===== src/rtl/airi5c_fpu_arbiter.sv =====
`default_nettype none
// ============================================================================
// Module   : airi5c_fpu_arbiter
// Brief    : Shares one airi5c_FPU between the core pipeline (port 0) and an
//            auxiliary master (port 1). Arbitrates, issues with a one-cycle
//            load pulse, tracks the operation to completion, routes the result
//            back to the owner, forwards owner kills and aborts hung
//            operations with a watchdog.
// Config   : AIRI5C_FPU_ARB_RR_EN -- round-robin on ties (default: port 0
//            has fixed priority).
// Revision : 1.0 - initial release
// ============================================================================
module airi5c_fpu_arbiter #(
    parameter int TIMEOUT = 64
) (
    input  logic        clk,
    input  logic        n_reset,
    // requester 0 (core pipeline)
    input  logic        req0,
    input  logic [4:0]  op0,
    input  logic [2:0]  rm0,
    input  logic [31:0] a0,
    input  logic [31:0] b0,
    input  logic [31:0] c0,
    input  logic        kill0,
    output logic        gnt0,
    output logic        done0,
    output logic [31:0] res0,
    output logic [4:0]  flags0,
    output logic        tout0,
    // requester 1 (auxiliary master)
    input  logic        req1,
    input  logic [4:0]  op1,
    input  logic [2:0]  rm1,
    input  logic [31:0] a1,
    input  logic [31:0] b1,
    input  logic [31:0] c1,
    input  logic        kill1,
    output logic        gnt1,
    output logic        done1,
    output logic [31:0] res1,
    output logic [4:0]  flags1,
    output logic        tout1,
    // FPU command
    output logic        fpu_load,
    output logic        fpu_kill,
    output logic [4:0]  fpu_op,
    output logic [2:0]  fpu_rm,
    output logic [31:0] fpu_a,
    output logic [31:0] fpu_b,
    output logic [31:0] fpu_c,
    // FPU response
    input  logic [31:0] fpu_result,
    input  logic        fpu_iv,
    input  logic        fpu_dz,
    input  logic        fpu_of,
    input  logic        fpu_uf,
    input  logic        fpu_ie,
    input  logic        fpu_ready
);

    typedef enum logic [1:0] {
        S_IDLE  = 2'd0,
        S_ISSUE = 2'd1,
        S_GUARD = 2'd2,
        S_BUSY  = 2'd3
    } state_t;

    localparam logic [31:0] c_CANON_NAN  = 32'h7FC0_0000;
    localparam logic [4:0]  c_TOUT_FLAGS = 5'b10000;

    state_t      r_state;
    state_t      w_state_next;

    logic        r_owner;
    logic        w_pick;
    logic        w_own_kill;
    logic        w_wdt_expire;
    logic        w_grant;
    logic        w_kill;
    logic        w_complete;
    logic        w_timeout;
    logic [4:0]  w_flags_in;

    logic [4:0]  r_fpu_op;
    logic [2:0]  r_fpu_rm;
    logic [31:0] r_fpu_a;
    logic [31:0] r_fpu_b;
    logic [31:0] r_fpu_c;
    logic        r_fpu_kill;
    logic [31:0] r_res0;
    logic [31:0] r_res1;
    logic [4:0]  r_flags0;
    logic [4:0]  r_flags1;
    logic        r_done0;
    logic        r_done1;
    logic        r_tout0;
    logic        r_tout1;

    assign w_own_kill = r_owner ? kill1 : kill0;
    assign w_flags_in = {fpu_iv, fpu_dz, fpu_of, fpu_uf, fpu_ie};

`ifdef AIRI5C_FPU_ARB_RR_EN
    logic r_last;

    // On a tie the port that was not granted last wins; a lone request always wins.
    assign w_pick = (req0 && req1) ? ~r_last : req1;

    // Remember the most recently granted port.
    always_ff @(posedge clk or negedge n_reset) begin
        if (!n_reset) begin
            r_last <= 1'b1;
        end else if (w_grant) begin
            r_last <= w_pick;
        end
    end
`else
    // Port 0 always wins when it is requesting.
    assign w_pick = ~req0;
`endif

    generate
        if (TIMEOUT > 0) begin : g_wdt
            localparam int CW = (TIMEOUT < 2) ? 1 : $clog2(TIMEOUT + 1);
            logic [CW-1:0] r_wdt;

            // Count cycles spent waiting on the FPU; restart at every issue.
            always_ff @(posedge clk or negedge n_reset) begin
                if (!n_reset) begin
                    r_wdt <= '0;
                end else if (r_state == S_ISSUE) begin
                    r_wdt <= '0;
                end else if ((r_state == S_GUARD) || (r_state == S_BUSY)) begin
                    r_wdt <= r_wdt + CW'(1);
                end
            end

            // Expire at the end of the TIMEOUT-th waiting cycle.
            assign w_wdt_expire = ((r_state == S_GUARD) || (r_state == S_BUSY)) &&
                                  (r_wdt == CW'(TIMEOUT - 1));
        end else begin : g_no_wdt
            assign w_wdt_expire = 1'b0;
        end
    endgenerate

    // FSM state register.
    always_ff @(posedge clk or negedge n_reset) begin
        if (!n_reset) begin
            r_state <= S_IDLE;
        end else begin
            r_state <= w_state_next;
        end
    end

    // Next-state logic and per-cycle events; kill beats ready, ready beats the watchdog.
    always_comb begin
        w_state_next = r_state;
        w_grant      = 1'b0;
        w_kill       = 1'b0;
        w_complete   = 1'b0;
        w_timeout    = 1'b0;
        case (r_state)
            S_IDLE: begin
                if (req0 || req1) begin
                    w_grant      = 1'b1;
                    w_state_next = S_ISSUE;
                end
            end
            S_ISSUE: begin
                if (w_own_kill) begin
                    w_kill       = 1'b1;
                    w_state_next = S_IDLE;
                end else begin
                    w_state_next = S_GUARD;
                end
            end
            S_GUARD: begin
                // The FPU has not consumed the load yet, so fpu_ready is stale here.
                if (w_own_kill) begin
                    w_kill       = 1'b1;
                    w_state_next = S_IDLE;
                end else if (w_wdt_expire) begin
                    w_timeout    = 1'b1;
                    w_state_next = S_IDLE;
                end else begin
                    w_state_next = S_BUSY;
                end
            end
            S_BUSY: begin
                if (w_own_kill) begin
                    w_kill       = 1'b1;
                    w_state_next = S_IDLE;
                end else if (fpu_ready) begin
                    w_complete   = 1'b1;
                    w_state_next = S_IDLE;
                end else if (w_wdt_expire) begin
                    w_timeout    = 1'b1;
                    w_state_next = S_IDLE;
                end
            end
            default: begin
                w_state_next = S_IDLE;
            end
        endcase
    end

    // Command capture, result routing, pulses and sticky timeout flags.
    always_ff @(posedge clk or negedge n_reset) begin
        if (!n_reset) begin
            r_owner    <= 1'b0;
            r_fpu_op   <= '0;
            r_fpu_rm   <= '0;
            r_fpu_a    <= '0;
            r_fpu_b    <= '0;
            r_fpu_c    <= '0;
            r_fpu_kill <= 1'b0;
            r_res0     <= '0;
            r_res1     <= '0;
            r_flags0   <= '0;
            r_flags1   <= '0;
            r_done0    <= 1'b0;
            r_done1    <= 1'b0;
            r_tout0    <= 1'b0;
            r_tout1    <= 1'b0;
        end else begin
            r_done0    <= 1'b0;
            r_done1    <= 1'b0;
            r_fpu_kill <= 1'b0;

            if (w_grant) begin
                r_owner  <= w_pick;
                r_fpu_op <= w_pick ? op1 : op0;
                r_fpu_rm <= w_pick ? rm1 : rm0;
                r_fpu_a  <= w_pick ? a1  : a0;
                r_fpu_b  <= w_pick ? b1  : b0;
                r_fpu_c  <= w_pick ? c1  : c0;
                if (w_pick) begin
                    r_tout1 <= 1'b0;
                end else begin
                    r_tout0 <= 1'b0;
                end
            end

            if (w_kill) begin
                r_fpu_kill <= 1'b1;
            end

            if (w_complete) begin
                if (r_owner) begin
                    r_res1   <= fpu_result;
                    r_flags1 <= w_flags_in;
                    r_done1  <= 1'b1;
                end else begin
                    r_res0   <= fpu_result;
                    r_flags0 <= w_flags_in;
                    r_done0  <= 1'b1;
                end
            end

            if (w_timeout) begin
                r_fpu_kill <= 1'b1;
                if (r_owner) begin
                    r_res1   <= c_CANON_NAN;
                    r_flags1 <= c_TOUT_FLAGS;
                    r_done1  <= 1'b1;
                    r_tout1  <= 1'b1;
                end else begin
                    r_res0   <= c_CANON_NAN;
                    r_flags0 <= c_TOUT_FLAGS;
                    r_done0  <= 1'b1;
                    r_tout0  <= 1'b1;
                end
            end
        end
    end

    assign fpu_load = (r_state == S_ISSUE);
    assign gnt0     = (r_state == S_ISSUE) && !r_owner;
    assign gnt1     = (r_state == S_ISSUE) &&  r_owner;
    assign fpu_kill = r_fpu_kill;
    assign fpu_op   = r_fpu_op;
    assign fpu_rm   = r_fpu_rm;
    assign fpu_a    = r_fpu_a;
    assign fpu_b    = r_fpu_b;
    assign fpu_c    = r_fpu_c;
    assign done0    = r_done0;
    assign done1    = r_done1;
    assign res0     = r_res0;
    assign res1     = r_res1;
    assign flags0   = r_flags0;
    assign flags1   = r_flags1;
    assign tout0    = r_tout0;
    assign tout1    = r_tout1;

endmodule
`default_nettype wire


===== config.mk =====
export PLATFORM = ihp-sg13g2
export DESIGN_NAME = airi5c_fpu_arbiter
export DESIGN_NICKNAME = d
export VERILOG_FILES = /design/src/rtl/airi5c_fpu_arbiter.sv
export SDC_FILE = /design/constraint.sdc
export NUM_CORES = 1
export LEC_CHECK = 0
export BUFFER_PORTS_ARGS = -buffer_cell sg13g2_buf_1
export CORE_MARGIN = 20
export CORE_UTILIZATION = 52
export CTS_BUF_LIST = sg13g2_buf_8 sg13g2_buf_16
export DETAILED_ROUTE_END_ITERATION = 7
export PLACE_DENSITY = 0.87
export SETUP_SLACK_MARGIN = 0.2
export SYNTH_ARGS = -nofsm -noshare
export SYNTH_HDL_FRONTEND = slang
export SYNTH_SLANG_ARGS = --single-unit

===== constraint.sdc =====
create_clock -name clk -period 2 [get_ports clk]
set_input_delay 0.3 -clock clk [delete_from_list [all_inputs] [get_ports clk]]
set_output_delay 0.3 -clock clk [all_outputs]
set_load 0.03 [all_outputs]

### Yosys cells after proc, flatten, opt, wreduce, memory -nomap -nowiden

Index checks and enable logic that the tools add are counted.

| storage, ports and cells | value |
|---|---|
| flip-flop bits (word level) | 193 |
| input bits | 252 |
| output and inout port bits | 186 |
| logic and storage cells | 97 |

| operators by class | value |
|---|---|
| add/subtract/negate cells | 1 |
| eq/ne operators | 6 |
| multiplexer cells | 62 |
| bitwise gates (word level) | 1 |
| reductions and logical operators | 10 |

Operators with widths:

| cell | number |
|---|---|
| 2-to-1 mux 32 bit | 11 |
| 2-to-1 mux 5 bit | 9 |
| 2-to-1 mux 1 bit | 30 |
| 2-to-1 mux 2 bit | 7 |
| 2-to-1 mux 7 bit | 2 |
| one-hot mux 2 bit (4 select lines) | 1 |
| adder 7 x 1 -> 7 bit (second input constant) | 1 |
| == test 7 x 6 -> 1 bit (second input constant) | 1 |
| == test 2 bit (second input constant) | 2 |
| != test 4 bit (second input constant) | 1 |
| logical AND 1 bit | 3 |
| 2-to-1 mux 3 bit | 1 |
| OR reduction 3 bit | 1 |
| == test 2 x 1 -> 1 bit (second input constant) | 1 |
| logical NOT 2 bit | 1 |
| logical OR 1 bit | 2 |
| != test 2 bit (second input constant) | 1 |
| one-hot mux 1 bit (2 select lines) | 1 |
| AND reduction 2 bit | 1 |
| nonzero test 2 bit | 1 |
| logical NOT 1 bit | 1 |
| inverter 1 bit | 1 |

### Depth between registers and ports, before layout

| logic depth | value |
|---|---|
| depth in word-level cells | 8 |
| depth in mapped cells | 8 |
| depth with buffers taken out | 4 |

### Worst setup path after synthesis

OpenSTA, ideal clock, no wires.

| timing | value |
|---|---|
| path type | register -> register |
| from | register g_wdt.r_wdt[0] |
| to | register r_res0[10], in the netlist res0[10] |
| arrival time | 1.015 ns |
| data required time | 1.881 ns |
| setup slack | 0.867 ns |
| cell stages (with the launch flop) | 9 |
| path buffers | 4 |
| period minus slack after synthesis | 1.133 ns |
| path through | dfrbpq_1 -> buf_8 -> nand4_1 -> buf_4 -> o21ai_1 -> nand2_2 -> buf_4 -> buf_8 -> a21o_1 |

| between the ends | value |
|---|---|
| cells in the longest elaborated chain, start to end | 7 |
| elaborated cells on any way between the ends | 8 |
| classes of those cells | eq/ne: 1; mux: 6; reduce/logical: 1 |

RTL lines:

| what | RTL line | source |
|---|---|---|
| start: declaration | 125 | `logic [CW-1:0] r_wdt;` |
| start signal: assignment | 134 | `r_wdt <= r_wdt + CW'(1);` |
| == test 7 x 6 -> 1 bit (*) | 140 | `(r_wdt == CW'(TIMEOUT - 1));` |
| logical AND 1 bit (*) | 139 | `assign w_wdt_expire = ((r_state == S_GUARD) \|\| (r_state == S_BUSY)) &&` |
| 2-to-1 mux 1 bit (*) | 182, 196 |  |
| 2-to-1 mux 1 bit | 193 | `end else if (fpu_ready) begin` |
| 2-to-1 mux 1 bit | 190 | `if (w_own_kill) begin` |
| one-hot mux 1 bit (2 select lines) (*) | 162 | `case (r_state)` |
| 2-to-1 mux 32 bit (*) | 260 | `if (w_timeout) begin` |
| end signal: assignment | 254 | `r_res0 <= fpu_result;` |
| end signal: assignment | 268 | `r_res0 <= c_CANON_NAN;` |
| end: declaration | 91 | `logic [31:0] r_res0;` |

Mark *: on every way between the ends. The rest lies on a longest branch, timed or not.
A chain may end at the register's enable or synchronous reset.

### Worst setup path in the final report

| timing | value |
|---|---|
| from | register g_wdt.r_wdt[1] |
| to | register r_flags0[1], in the netlist flags0[1] |

| between the ends | value |
|---|---|
| cells in the longest elaborated chain, start to end | 7 |
| elaborated cells on any way between the ends | 8 |
| classes of those cells | eq/ne: 1; mux: 6; reduce/logical: 1 |

RTL lines:

| what | RTL line | source |
|---|---|---|
| == test 7 x 6 -> 1 bit (*) | 140 |  |
| logical AND 1 bit (*) | 139 |  |
| 2-to-1 mux 1 bit (*) | 182, 196 |  |
| 2-to-1 mux 1 bit | 193 |  |
| 2-to-1 mux 1 bit | 190 |  |
| one-hot mux 1 bit (2 select lines) (*) | 162 |  |
| 2-to-1 mux 5 bit (*) | 260 |  |
| end signal: assignment | 255 | `r_flags0 <= w_flags_in;` |
| end signal: assignment | 269 | `r_flags0 <= c_TOUT_FLAGS;` |
| end: declaration | 93 | `logic [4:0] r_flags0;` |

Marked as above.

==> results.sh <==
export IMPL_fin_skew_ns=0.00518
export IMPL_place_area_um2=19400
export IMPL_violations="max-fanout violations"
export IMPL_grt_antenna_before_repair=0
export IMPL_root_buffer="buf_8"
export IMPL_portBuffers=437
export IMPL_synth_area_leaders="dfrbpq_1 (60%), o21ai_1 (6.5%), nor2b_1 (6.1%), a21oi_1 (6.0%), nand2_1 (5.4%)"
export IMPL_cts_sinks=193
export IMPL_hpwl_um=35900
export IMPL_fin_crit_ns=1.58
export IMPL_synth_ff_latch_count=193
export IMPL_syn_area_per_cell_um2=17.5
export IMPL_place_ws_ns=0.355
export IMPL_post_route_cell_area_um2=20900
export IMPL_pwr_share_clk=0.223
export IMPL_cts_max_path_buffers=3
export IMPL_crit_chain="nand4_1 -> o21ai_1 -> buf_2 -> nand2_2 -> buf_1 -> buf_1 -> a21o_1"
export IMPL_taps=0
export IMPL_p_per_area_nw_per_um2=755
export IMPL_pin_count=438
export IMPL_cap_violations=0
export IMPL_grt_pass1_wl_um=62900
export IMPL_grt_pass1_vias=8427
export IMPL_cp_arrival_ns=1.83
export IMPL_synth_cell_types=24
export IMPL_cp_start_kind="flop"
export IMPL_clk_pin_slew_ns=0.03
export IMPL_synthesis_nets=1155
export IMPL_wirelength_um=43300
export IMPL_worstHoldPathType="input port to flop"
export IMPL_switching_share=0.302
export IMPL_min_period_over_period=0.789
export IMPL_synth_top_flop_cell="dfrbpq_1"
export IMPL_p_seq_frac=0.501
export IMPL_switchingPower_mw=4.77
export IMPL_grt_overflow_total=0
export IMPL_cp_end_kind="flop"
export IMPL_place_gp_congestion=0.617
export IMPL_ant_nets=0
export IMPL_die_y_um=214
export IMPL_h_tree_depth=5
export IMPL_worst_pin_slew_ns=0.323
export IMPL_clock_latency_ns=0.37
export IMPL_nets=1710
export IMPL_drv_fanout=1
export IMPL_coreArea_um2=29600
export IMPL_p_int_mw=11.0
export IMPL_grt_usage=0.121
export IMPL_final_setup_tns_ns=0
export IMPL_row_count=45
export IMPL_num_vias=8460
export IMPL_status="finished, violations left"
export IMPL_setup_slack_ns=0.422
export IMPL_avgRoutedWirePerCell_um=29.7
export IMPL_die_area_um2=46000
export IMPL_crit_slowest_cell="nand4_1"
export IMPL_tritoncts="done"
export IMPL_netlist_instances=903
export IMPL_grt_max_degree=17
export IMPL_ys_seq_area_frac=0.597
export IMPL_peakVddDrop_mv=18.4
export IMPL_cts_resized=0
export IMPL_cts_buffers=49
export IMPL_num_antenna_cells=0
export IMPL_max_freq_mhz=634
export IMPL_drive_above_1_share=0.0467
export IMPL_setup_violations=0
export IMPL_cpPeakStageDelay_ns=0.27
export IMPL_dr_pass1_iters=5
export IMPL_power_frac_comb=0.277
export IMPL_drc=0
export IMPL_ys_warn_count=1
export IMPL_initialDrtViolationCount=536
export IMPL_relSlewSlack=0.871
export IMPL_yosysTopAreaCell="dfrbpq_1"
export IMPL_cp_data_required_time_ns=2.25
export IMPL_crit_fanout=8
export IMPL_synth_top_area_frac=0.597
export IMPL_worstSetupPathType="flop to flop"
export IMPL_syn_cell_area_um2=15800
export IMPL_cpMostUsedCell="buf_1"
export IMPL_die_w_um=214
export IMPL_finalHoldViolCount=0
export IMPL_syn_to_final_growth_pct=32.3
export IMPL_slew_viol_final=0
export IMPL_vias_per_cell=5.81
export IMPL_ys_top_cells_by_count="dfrbpq_1 (193), nand2_1 (118), o21ai_1 (113)"
export IMPL_grt_setup_unrepaired="no"
export IMPL_synth_most_common_cell="dfrbpq_1"
export IMPL_start_util=0.534
export IMPL_p_leak_nw=693
## flip-flops by register name (all words and copies together) (netlist names)
name	count
flags0	5
fpu_b	32
res1	32
tout0	1
flags1	5
fpu_kill	1
done1	1
tout1	1
res0	32
fpu_a	32
done0	1
g_wdt.r_wdt	7
r_state	2
r_owner	1
fpu_rm	3
fpu_c	32
fpu_op	5
## cells in the final DEF (no fill, tap or decap)
master	netlist	final
nand4_1	1	1
o21ai_1	113	113
nor2_1	13	13
nor3_1	2	2
or2_1	1	1
nand3_1	2	2
nand2_1	118	118
nor2b_1	107	107
xor2_1	2	2
a21o_1	54	54
nand2b_1	1	1
buf_4	3	1
buf_2	8	14
nor4_1	1	1
xnor2_1	3	3
inv_1	30	31
buf_16	0	16
buf_8	5	35
nand3b_1	2	2
dfrbpq_1	193	193
nand2_2	2	2
buf_1	54	557
and2_1	57	57
a21oi_1	105	105
a22oi_1	26	26
## critical path: cells and delay by family, from the launching register on
kind | cells | cell delay (ns)
DFF | 1 | 0.22
and+or+nand+nor | 2 | 0.39
buffers and inverters | 3 | 0.51
AOI/OAI and AO/OA | 2 | 0.34
## cell type report
class                   instances  area (µm²)
clock buffers                  49        1500
clock inverters                 1        5.44
fillers                      1349        8700
inverters                      30         163
multi-input cells             610        5580
flip-flops and latches        193        9450
repair buffers                574        4230
## metrics by stage
stage	cells	hold slack (ns)	power (mW)	utilization
after floorplan	903	0.271	10.6	-
after global placement	1405	0.270	12.2	0.655
after detailed placement	1405	0.274	12.3	0.655
after CTS	1455	0.120	15.9	0.706
after global routing	1457	0.116	16.5	0.707
final	1457	0.143	15.8	0.707
## routing by layer
metal	global-route usage	vias up	wire length (µm)	part of all wire
Metal5	0	-	0	0
Metal4	0.00621	0	2020	0.047
Metal3	0.172	278	17500	0.40
Metal2	0.326	3890	23800	0.55
Metal1	-	4292	-	-
## worst paths after layout
kind / start / cells after the start / to / slack, ns
worst min-delay path: c0[30] / 3 / fpu_c[30] / 0.14
worst min register to register: fpu_b[15] / 2 / fpu_b[15] / 0.28
max in group asynchronous: n_reset / 4 / res0[11] / 1.04
min in group asynchronous: n_reset / 2 / res1[22] / 0.47
worst max register to register: g_wdt.r_wdt[1] / 7 / flags0[1] / 0.42
worst max-delay path: g_wdt.r_wdt[1] / 7 / flags0[1] / 0.42
## power groups by stage
stage / logic, mW / registers [mW] / clock network, mW
final: 4.37 / 7.91 / 3.52
after global placement: 4.26 / 7.90 / 0
after global routing: 4.73 / 8.02 / 3.71
after detailed placement: 4.37 / 7.94 / 0
after floorplan: 1.35 / 9.22 / 0
after CTS: 4.40 / 7.92 / 3.54
## cells by family after synthesis
family / synth area share
AOI/OAI and AO/OA: 0.186
xor gates and xnor gates: 0.00459
buffers and inverters: 0.0499
DFF: 0.597
and+or+nand+nor: 0.162
## timing repair
item	in CTS	in global routing
endpoints found under the hold margin	0	0
hold buffers	0	0
endpoints found under the setup margin	0	22
setup buffers	0	2
No activity file was read; power rests on OpenSTA's default activity.
